$ cat config.mk
export PLATFORM = ihp-sg13g2
export DESIGN_NAME = serial_adder_ctrl_flat
export DESIGN_NICKNAME = d
export VERILOG_FILES = /design/src/rtl/serial_adder_ctrl_if.sv /design/src/rtl/serial_adder_ctrl.sv /design/src/flat_wrapper.sv
export SDC_FILE = /design/constraint.sdc
export NUM_CORES = 1
export LEC_CHECK = 0
export BUFFER_PORTS_ARGS = -buffer_cell sg13g2_buf_2
export CORE_UTILIZATION = 51
export CTS_CLUSTER_DIAMETER = 100
export DETAILED_ROUTE_END_ITERATION = 10
export GPL_ROUTABILITY_DRIVEN = 0
export PLACE_DENSITY = 0.82
export SLEW_MARGIN = 20
export SYNTH_ARGS = -nofsm -noshare
export SYNTH_HDL_FRONTEND = slang
export SYNTH_SLANG_ARGS = --single-unit
$ cat constraint.sdc
create_clock -name clk -period 0.9 [get_ports clk]
set_input_delay 0.18 -clock clk [delete_from_list [all_inputs] [get_ports clk]]
set_output_delay 0.18 -clock clk [all_outputs]
set_load 0.01 [all_outputs]
$ cat src/rtl/serial_adder_ctrl_if.sv
// serial_adder_ctrl_if
//   Request/result bundle for the bit-serial adder.
//   master: drives start, a, b, cin; observes busy, done, sum, cout.
//   slave : the adder itself.
interface serial_adder_ctrl_if #(
    parameter int WIDTH = 8
);
    logic             start;
    logic [WIDTH-1:0] a;
    logic [WIDTH-1:0] b;
    logic             cin;
    logic             busy;
    logic             done;
    logic [WIDTH-1:0] sum;
    logic             cout;

    modport master (output start, a, b, cin, input  busy, done, sum, cout);
    modport slave  (input  start, a, b, cin, output busy, done, sum, cout);
endinterface

$ cat src/rtl/serial_adder_ctrl.sv
// serial_adder_ctrl
//   Bit-serial adder: {cout,sum} = a + b + cin, one bit per clock, LSB first.
//   Operands are captured on a start accepted in IDLE. busy is high for WIDTH
//   cycles (RUN), followed by a one-cycle done pulse (DONE). sum/cout are
//   registered and change only on the RUN->DONE edge or on reset.
// Ports
//   clk  : rising-edge clock
//   rst  : synchronous active-high reset
//   bus  : serial_adder_ctrl_if.slave (start, a, b, cin -> busy, done, sum, cout)
module serial_adder_ctrl #(
    parameter int WIDTH = 8
) (
    input  logic                clk,
    input  logic                rst,
    serial_adder_ctrl_if.slave  bus
);
    localparam int            CW   = $clog2(WIDTH + 1);
    localparam logic [CW-1:0] LAST = CW'(WIDTH - 1);

    typedef enum logic [1:0] {
        IDLE = 2'd0,
        RUN  = 2'd1,
        DONE = 2'd2
    } state_t;

    state_t           state;
    logic [WIDTH-1:0] sha;
    logic [WIDTH-1:0] shb;
    logic [WIDTH-1:0] shs;
    logic [WIDTH-1:0] sum_q;
    logic             carry;
    logic             cout_q;
    logic             busy_q;
    logic             done_q;
    logic [CW-1:0]    cnt;

    logic             fa_s;
    logic             fa_co;
    logic [WIDTH-1:0] shs_nxt;

    // 1-bit full-adder cell on the operand LSBs, plus the partial-sum shift
    // with the new bit entering at the MSB. After WIDTH shifts the first bit
    // computed has reached bit 0.
    always_comb begin
        fa_s             = sha[0] ^ shb[0] ^ carry;
        fa_co            = (sha[0] & shb[0]) | (sha[0] & carry) | (shb[0] & carry);
        shs_nxt          = shs >> 1;
        shs_nxt[WIDTH-1] = fa_s;
    end

    always_ff @(posedge clk) begin
        if (rst) begin
            state  <= IDLE;
            sha    <= '0;
            shb    <= '0;
            shs    <= '0;
            sum_q  <= '0;
            carry  <= 1'b0;
            cout_q <= 1'b0;
            busy_q <= 1'b0;
            done_q <= 1'b0;
            cnt    <= '0;
        end else begin
            case (state)
                IDLE: begin
                    done_q <= 1'b0;
                    if (bus.start) begin
                        sha    <= bus.a;
                        shb    <= bus.b;
                        carry  <= bus.cin;
                        shs    <= '0;
                        cnt    <= '0;
                        busy_q <= 1'b1;
                        state  <= RUN;
                    end
                end
                RUN: begin
                    carry <= fa_co;
                    sha   <= sha >> 1;
                    shb   <= shb >> 1;
                    shs   <= shs_nxt;
                    cnt   <= cnt + CW'(1);
                    if (cnt == LAST) begin
                        sum_q  <= shs_nxt;
                        cout_q <= fa_co;
                        busy_q <= 1'b0;
                        done_q <= 1'b1;
                        state  <= DONE;
                    end
                end
                DONE: begin
                    // start is deliberately not looked at here
                    done_q <= 1'b0;
                    state  <= IDLE;
                end
                default: begin
                    busy_q <= 1'b0;
                    done_q <= 1'b0;
                    state  <= IDLE;
                end
            endcase
        end
    end

    assign bus.busy = busy_q;
    assign bus.done = done_q;
    assign bus.sum  = sum_q;
    assign bus.cout = cout_q;
endmodule

$ cat src/flat_wrapper.sv
// flat-port wrapper written by rule: the top's interface ports become plain ports
module serial_adder_ctrl_flat 
#(
    parameter int WIDTH = 8
)
  (clk, rst, bus_start, bus_a, bus_b, bus_cin, bus_busy, bus_done, bus_sum, bus_cout);
  serial_adder_ctrl_if #(.WIDTH(WIDTH)) bus_i ();
  input  logic clk;
  input  logic rst;
  input wire logic [$bits(bus_i.start)-1:0] bus_start;
  input wire logic [$bits(bus_i.a)-1:0] bus_a;
  input wire logic [$bits(bus_i.b)-1:0] bus_b;
  input wire logic [$bits(bus_i.cin)-1:0] bus_cin;
  output wire logic [$bits(bus_i.busy)-1:0] bus_busy;
  output wire logic [$bits(bus_i.done)-1:0] bus_done;
  output wire logic [$bits(bus_i.sum)-1:0] bus_sum;
  output wire logic [$bits(bus_i.cout)-1:0] bus_cout;
  assign bus_i.start = bus_start;
  assign bus_i.a = bus_a;
  assign bus_i.b = bus_b;
  assign bus_i.cin = bus_cin;
  assign bus_busy = bus_i.busy;
  assign bus_done = bus_i.done;
  assign bus_sum = bus_i.sum;
  assign bus_cout = bus_i.cout;
  serial_adder_ctrl #(.WIDTH(WIDTH)) u_core (.clk(clk), .rst(rst), .bus(bus_i));
endmodule
==> results_dict.tcl, run 1 <==
set metrics [dict create \
    vias 1705 \
    period_needed_ps 899.1 \
    multi_input_area_mm2 0.001542 \
    grt_pass1_wl_mm 10.22 \
    syn2layout_area_growth_pct 30.91 \
    stdcell_area_mm2 0.004765 \
    drt-pass1-iter-count 4 \
    cp_data_required_time_ps 1010 \
    worstHoldPathType "input port to flip-flop" \
    ir_drop_mv 7.465 \
    fin_util_pct 71.46 \
    dp_cells 303 \
    taps 0 \
    fanout_violations 0 \
    die_area_mm2 0.01428 \
    cts-root-buf "buf_4" \
    seq_area_mm2 0.002012 \
    yosys_register_bits 41 \
    finClkSkew_ps 4.714 \
    post-place-ws_ps -21.05 \
    cts_buffer_depth 2 \
    row_count 21 \
    total_power_mw 3.768 \
    fillers 322 \
    timing.critical_path.mode_cell "nor3_2" \
    max_stage_delay_ps 200 \
    ys_seq_area_share_pct 55.19 \
    synth_cells 212 \
    worstSetupEndpointType "flip-flop" \
    power_density_mw_per_mm2 790.9 \
    cts.sink_count 41 \
    drv_slew 0 \
    worst_ep_arrival_time_ps 1010 \
    port_buffers 30 \
    criticalPathCategory "flip-flop to flip-flop" \
    via_per_inst 5.279 \
    core_area_mm2 0.006668 \
    crit_path_cell_trace "nand2b_2, nor3_2, buf_2, and3_1, nor3_2" \
    place_area_mm2 0.004384 \
    drive_gt1_share_pct 27.24 \
    layout_common_cells "nor2_1, tiehi, dfrbpq_1, buf_2, buf_1" \
    synth_area_mm2 0.003640 \
    insertion_delay_ps 230 \
    p_int_mw 3.116 \
    synth_top_area_cell "dfrbpq_1" \
    diodes 0 \
    status "completed" \
    cap_violations 0 \
    setup_violations 0 \
    swShare_pct 17.31 \
    p_leak_nw 145.2 \
    final_nets 338 \
    grt_max_degree 9 \
    wl_per_cell_um 20.71 \
    ys_types 24 \
    timing.fmax_mhz 1112 \
    rsz0062_at_grt "yes" \
    power_frac_comb_pct 9.2 \
    numCtsBuffers 9 \
    drc 0 \
    crit_fanout 4 \
    io-pin-count 31 \
    slew_headroom_pct 94.40 \
    cts_tree "built" \
    grt_use_total_pct 6.520 \
    seqPwrFrac_pct 68.9 \
    dpl.hpwl_mm 4.845 \
    initial_core_util_pct 54.59 \
    crit_slowest_cell "dfrbpq_2" \
    period_share_pct 99.90 \
    power.switching_mw 0.6521 \
    die_y_um 119.5 \
    die_w_um 119.5 \
    ant_nets 0 \
    yosysTopAreaCellShare_pct 55.19 \
    antenna_found_initial 0 \
    avgSynthCellArea_um2 17.17 \
    power.share.clock_pct 21.9 \
    final_common_cell "nor2_1" \
    overflow 0 \
    critPathLaunchType "flip-flop" \
    finalNonFillerCells 323 \
    fin_ws_ps 0.9142 \
    finalHoldViolations 0 \
    htree_levels 3 \
    drt_iter0_drc 90 \
    ys_top_cells_by_area "dfrbpq_1, nor2_1, mux2_1" \
    ys_warn_count 1 \
    drt_wl_total_mm 6.688 \
    path_clk_slew_ps 50 \
    grt_pass1_vias 1700 \
    tightest_slew_ps 140.5 \
]
-- cell usage after synthesis (all sizes together) --
cell type	n
nor3	17
nand2b	2
inv	6
xnor2	2
tiehi	1
nor4	1
nand2	19
and2	1
a21oi	18
nor2b	4
o21ai	9
nor2	45
nand3	2
a22oi	11
nand3b	2
dfrbpq	41
and3	1
buf	15
nand4	1
mux2	14
-- cells by family after synthesis --
| logic type | count (synthesis) | synth area share (%) |
|---|---|---|
| flops | 41 | 55.19 |
| xor+xnor | 2 | 0.7977 |
| mux | 14 | 6.980 |
| buf+inv | 21 | 5.384 |
| simple gates | 95 | 21.44 |
| other cells | 1 | 0.1994 |
| compound gates | 38 | 10.01 |
-- worst paths after layout --
path | start | slack, ps | cells past startpoint | to
worst max register to register | u_core.state[1] | 0.9 | 5 | u_core.bus.cout
worst max-delay path | u_core.state[1] | 0.9 | 5 | u_core.bus.cout
worst min-delay path | rst | 130 | 2 | u_core.sha[4]
worst min register to register | u_core.bus.sum[4] | 300 | 2 | u_core.bus.sum[4]
-- repair_timing --
action | in CTS | in global routing
setup buffers | 2 | 2
endpoints found under the setup margin | 25 | 38
gates resized for setup | 5 | 35
pin swaps | 1 | 16
hold buffers | 0 | 0
-- metal layers --
metal	global-route usage [%]	wire, um
Metal2	18.54	4001
Metal3	8.759	2485
Metal4	0	200
Metal5	0	0
-- registers in the layout (all words and copies together) (netlist names) --
name,flops
u_core.shb,8
u_core.cnt,4
u_core.sha,8
u_core.bus.busy,1
u_core.state,2
u_core.bus.cout,1
u_core.bus.sum,8
u_core.bus.done,1
u_core.shs,7
u_core.carry,1
-- per-stage QoR --
stage,hold WS (ps),setup TNS [ps]
finish,133.4,0
CTS,124.8,0
global placement,283.5,-2.621
detailed placement,288.4,-125.5
floorplan,279.2,-314.2
global route,121.6,-536.0
-- critical path: cells and delay by family (launching register included) --
family | cells | cell delay [ps]
DFF | 1 | 200
and+or+nand+nor | 4 | 450
buffers and inverters | 1 | 130
-- power groups by stage --
stage | registers (mW) | clock network (mW) | logic (mW)
after floorplan | 2.61 | 0 | 0.224
after global placement | 2.62 | 0 | 0.314
after detailed placement | 2.62 | 0 | 0.321
after CTS | 2.59 | 0.837 | 0.326
after global routing | 2.60 | 0.921 | 0.383
final | 2.59 | 0.826 | 0.347
-- area by class of cell --
cell class              instances  share of cell area (%)
repair buffers                 70                   14.81
multi-input cells             149                   32.37
clock inverters                 7                  0.7997
inverters                       6                  0.7997
clock buffers                   9                   2.742
flip-flops and latches         41                   42.23
tie cells                      41                   6.245
Power figures use the tool's default switching activity.
==> inputs of run 2 (changes only) <==
Settings changed: CORE_ASPECT_RATIO set to 1.5, CORE_UTILIZATION 51 to 40, PLACE_DENSITY 0.82 to 0.68.
==> run 2 against run 1 <==
Net effect:
- the flow now finishes with violations (negative setup slack)
- register-to-register slack is essentially flat
- clock skew about the same
- first-iteration DRC count grew 3.3%
- total power increased by 0.71%
- core utilization fell by 16 points
- sequential share of layout area is 0.61 points lower
- largest cell class unchanged
- highest routed layer unchanged
==> results_dict.tcl, run 2 (same netlist as run 1, synthesis figures left out) <==
set metrics [dict create \
    rsz0062_at_grt "yes" \
    insertion_delay_ps 230 \
    metal2Wirelength_mm 4.080 \
    drv_slew 0 \
    row_count 30 \
    vias 1650 \
    cts_buffer_depth 2 \
    finalHoldViolations 0 \
    dpl.hpwl_mm 5.051 \
    tightest_slew_ps 212.6 \
    cp_data_required_time_ps 1000 \
    grt_pass1_wl_mm 10.73 \
    critPathLaunchType "flip-flop" \
    die_y_um 151.8 \
    initial_core_util_pct 41.53 \
    wl_metal4_um 118 \
    core_area_mm2 0.008764 \
    taps 0 \
    status "finished with violations" \
    crit_fanout 8 \
    via_per_inst 5.077 \
    antenna_found_initial 0 \
    p_leak_nw 264.3 \
    total_power_mw 3.795 \
    route.metal3.wl_mm 2.486 \
    drt_iter0_drc 93 \
    drt-pass1-iter-count 4 \
    layout_common_cells "nor2_1, tiehi, buf_2, dfrbpq_1, buf_1" \
    fanout_violations 0 \
    drive_gt1_share_pct 30.15 \
    drc 0 \
    worstSetupEndpointType "flip-flop" \
    port_buffers 30 \
    diodes 0 \
    worstHoldPathType "input port to flip-flop" \
    timing.fmax_mhz 1106 \
    period_share_pct 100.5 \
    holdBufCountCts 0 \
    period_needed_ps 904.1 \
    fillers 517 \
    grt_pass1_vias 1765 \
    rr_worst_depth 5 \
    power_density_mw_per_mm2 784.3 \
    finClkSkew_ps 4.281 \
    grt_max_degree 9 \
    overflow 0 \
    die_area_mm2 0.01714 \
    numCtsBuffers 9 \
    drt_wl_total_mm 6.685 \
    syn2layout_area_growth_pct 32.95 \
    ant_nets 0 \
    final_nets 340 \
    criticalPathCategory "flip-flop to flip-flop" \
    path_clk_slew_ps 40 \
    fin_ws_ps -4.126 \
    io-pin-count 31 \
    cap_violations 0 \
    worst_ep_arrival_time_ps 1010 \
    cts.sink_count 41 \
    grt_use_total_pct 5.686 \
    violations "negative setup slack" \
    wl_per_cell_um 20.57 \
    min_path_cells 3 \
    die_w_um 112.9 \
    setup_violations 2 \
    ir_drop_mv 5.840 \
    cts-root-buf "buf_4" \
    fin_util_pct 55.22 \
    cts_tree "built" \
    slew_headroom_pct 91.52 \
    htree_levels 3 \
]
[run 2: final cells by class]
cell class / instances / area (um^2) / area share, %
tie: 41 / 297.6 / 6.149
inverter: 6 / 32.66 / 0.6749
sequential: 41 / 2014 / 41.62
timing repair buffer: 72 / 738.5 / 15.26
clock inverter: 7 / 38.10 / 0.7874
multi-input combinational: 149 / 1588 / 32.81
clock buffer: 9 / 130.6 / 2.700
[run 2: stage by stage]
step / setup WS [ps] / cells / cell area, um^2 / setup TNS, ps / hold slack (ps)
finish: -4.126 / 325 / 4839 / -8.004 / 146.7
global route: -68.63 / 325 / 4839 / -598.0 / 125.4
CTS: -17.91 / 320 / 4641 / -101.7 / 134.7
detailed placement: -34.60 / 302 / 4422 / -299.1 / 288.5
global placement: -12.92 / 302 / 4422 / -19.16 / 283.0
floorplan: -62.35 / 252 / 3930 / -314.2 / 279.2
[run 2: metal layers]
layer | up-vias | global-route usage [%] | share of wire [%]
Metal5 | - | 0 | 0
Metal4 | 0 | 0 | 1.8
Metal3 | 11 | 7.881 | 37
Metal2 | 709 | 15.64 | 61
Metal1 | 930 | - | -
[run 2: what timing repair did]
action	4_1_cts	5_1_grt
setup buffers	2	5
pin swaps	4	20
resized for setup	9	36
endpoints found under the setup margin	21	30
[run 2: path summary, 6_finish.rpt]
path,from,end,slack [ps]
worst max register to register,u_core.state[1],u_core.bus.sum[4],-4
worst min register to register,u_core.bus.sum[7],u_core.bus.sum[7],300
worst max-delay path,u_core.state[1],u_core.bus.sum[4],-4
worst min-delay path,bus_a[7],u_core.sha[7],150
[run 2: critical path, cell delays in order, from the launching register on]
cell and delay (ps):
dfrbpq_2 200, nand2b_2 150, nor3_2 170, buf_8 140, nand2_2 50, a21oi_2 70
[run 2: power breakdown]
| group | internal (mW) | switching, mW | total [mW] |
|---|---|---|---|
| registers | 2.56 | 0.0404 | 2.60 |
| clock network | 0.390 | 0.425 | 0.815 |
| logic | 0.191 | 0.191 | 0.382 |
| total | 3.14 | 0.656 | 3.80 |
==> inputs of run 3 (changes only) <==
Settings changed: SKIP_CTS_REPAIR_TIMING set to 1.
==> run 3 against run 2 <==
Net effect:
- register-to-register slack about the same
- the run still ends with negative setup slack unresolved
- via count is 0.18% higher
- clock power hardly changed
==> results_dict.tcl, run 3 (same netlist as run 1, synthesis figures left out) <==
set metrics [dict create \
    top_layer "Metal4" \
    grt_use_total_pct 5.626 \
    via_per_inst 5.086 \
    crit_slowest_cell "dfrbpq_2" \
    drive_gt1_share_pct 28.31 \
    die_y_um 151.8 \
    fanout_violations 0 \
    grt_pass1_wl_mm 10.63 \
    worstHoldPathType "input port to flip-flop" \
    htree_levels 3 \
    path_delay_family "simple AND/OR/NAND/NOR gates" \
    vias 1653 \
    worst_ep_arrival_time_ps 1020 \
    period_share_pct 102.1 \
    power_density_mw_per_mm2 787.9 \
    final_common_cell "nor2_1" \
    ant_nets 0 \
    fin_util_pct 54.91 \
    worstSetupEndpointType "flip-flop" \
    post-place-ws_ps -34.60 \
    io-pin-count 31 \
    crit_fanout 8 \
    port_buffers 30 \
    period_needed_ps 918.7 \
    whs_ps 150.3 \
    drt-pass1-iter-count 4 \
    violations "negative setup slack" \
    path_clk_slew_ps 50 \
    criticalPathCategory "flip-flop to flip-flop" \
    timing.fmax_mhz 1088 \
    wl_per_cell_um 20.39 \
    cts.sink_count 41 \
    max_stage_delay_ps 200 \
    total_power_mw 3.791 \
    insertion_delay_ps 230 \
    final_nets 340 \
    antenna_found_initial 0 \
    grt_max_degree 9 \
    cts_buffer_depth 2 \
    die_w_um 112.9 \
    stdcell_area_mm2 0.004812 \
    cp_data_required_time_ps 1010 \
    diodes 0 \
    taps 0 \
    drc 0 \
    overflow 0 \
    wl_metal4_um 134 \
    finClkSkew_ps 5.301 \
    rsz0062_at_grt "yes" \
    cp.buffers_inverters 1 \
    slew_headroom_pct 92.82 \
    place_area_mm2 0.004422 \
    die_area_mm2 0.01714 \
    status "finished with violations" \
    dp_cells 302 \
    finalNonFillerCells 325 \
    initial_core_util_pct 41.53 \
    fillers 518 \
    core_area_mm2 0.008764 \
    layout_common_cells "nor2_1, tiehi, buf_2, dfrbpq_1, buf_1" \
    ir_drop_mv 5.921 \
    route.metal3.wl_mm 2.462 \
    r2r_setup_slack_ps -20 \
    metal2Wirelength_mm 4.031 \
    cts_tree "built" \
    drt_iter0_drc 52 \
    drt_wl_total_mm 6.628 \
    p_leak_nw 265.4 \
    setup_violations 7 \
    finalHoldViolations 0 \
    cts-root-buf "buf_4" \
    cap_violations 0 \
    dpl.hpwl_mm 5.051 \
    row_count 30 \
    grt_pass1_vias 1753 \
    crit_path_cell_trace "nand2b_2, nor3_2, buf_8, nand2_1, a21oi_1" \
    drv_slew 0 \
    critPathLaunchType "flip-flop" \
    fin_ws_ps -18.75 \
    tightest_slew_ps 179.9 \
    setup_tns_ps -78.85 \
    numCtsBuffers 9 \
    syn2layout_area_growth_pct 32.20 \
]
## run 3: cell types whose count changed in the layout (fill, tap and decap cells not counted), moves of 2 or more
cell	delta
nand2_2	-2
nor3_2	-2
nand2_1	+2
nor3_1	+2
## run 3: power breakdown
part | total [mW] | switching (mW) | internal, mW
clock network | 0.818 | 0.427 | 0.391
logic | 0.376 | 0.187 | 0.189
registers | 2.60 | 0.0400 | 2.56
total | 3.79 | 0.654 | 3.14
## run 3: worst paths after layout
kind | to | depth (start not counted) | from
setup / recovery | u_core.bus.sum[0] | 5 | u_core.state[1]
hold / removal | u_core.sha[7] | 3 | bus_a[7]
setup reg to reg | u_core.bus.sum[0] | 5 | u_core.state[1]
hold reg to reg | u_core.bus.sum[1] | 2 | u_core.bus.sum[1]
## run 3: worst min-delay path, cell delays in order
cell and delay (ps):
buf_2 60, a22oi_1 60, nor2_1 40
## run 3: area by class of cell
type / count / area [um^2] / share of cell area (%)
flip-flops and latches: 41 / 2014 / 41.86
clock inverters: 7 / 38.10 / 0.7919
tie cells: 41 / 297.6 / 6.184
multi-input cells: 149 / 1562 / 32.47
repair buffers: 72 / 736.6 / 15.31
inverters: 6 / 32.66 / 0.6787
clock buffers: 9 / 130.6 / 2.715
## run 3: layer usage
metal   up-vias  track usage (%)
Metal1      928                -
Metal2      701            15.40
Metal3       24            7.860
Metal4        0                0
Metal5        -                0
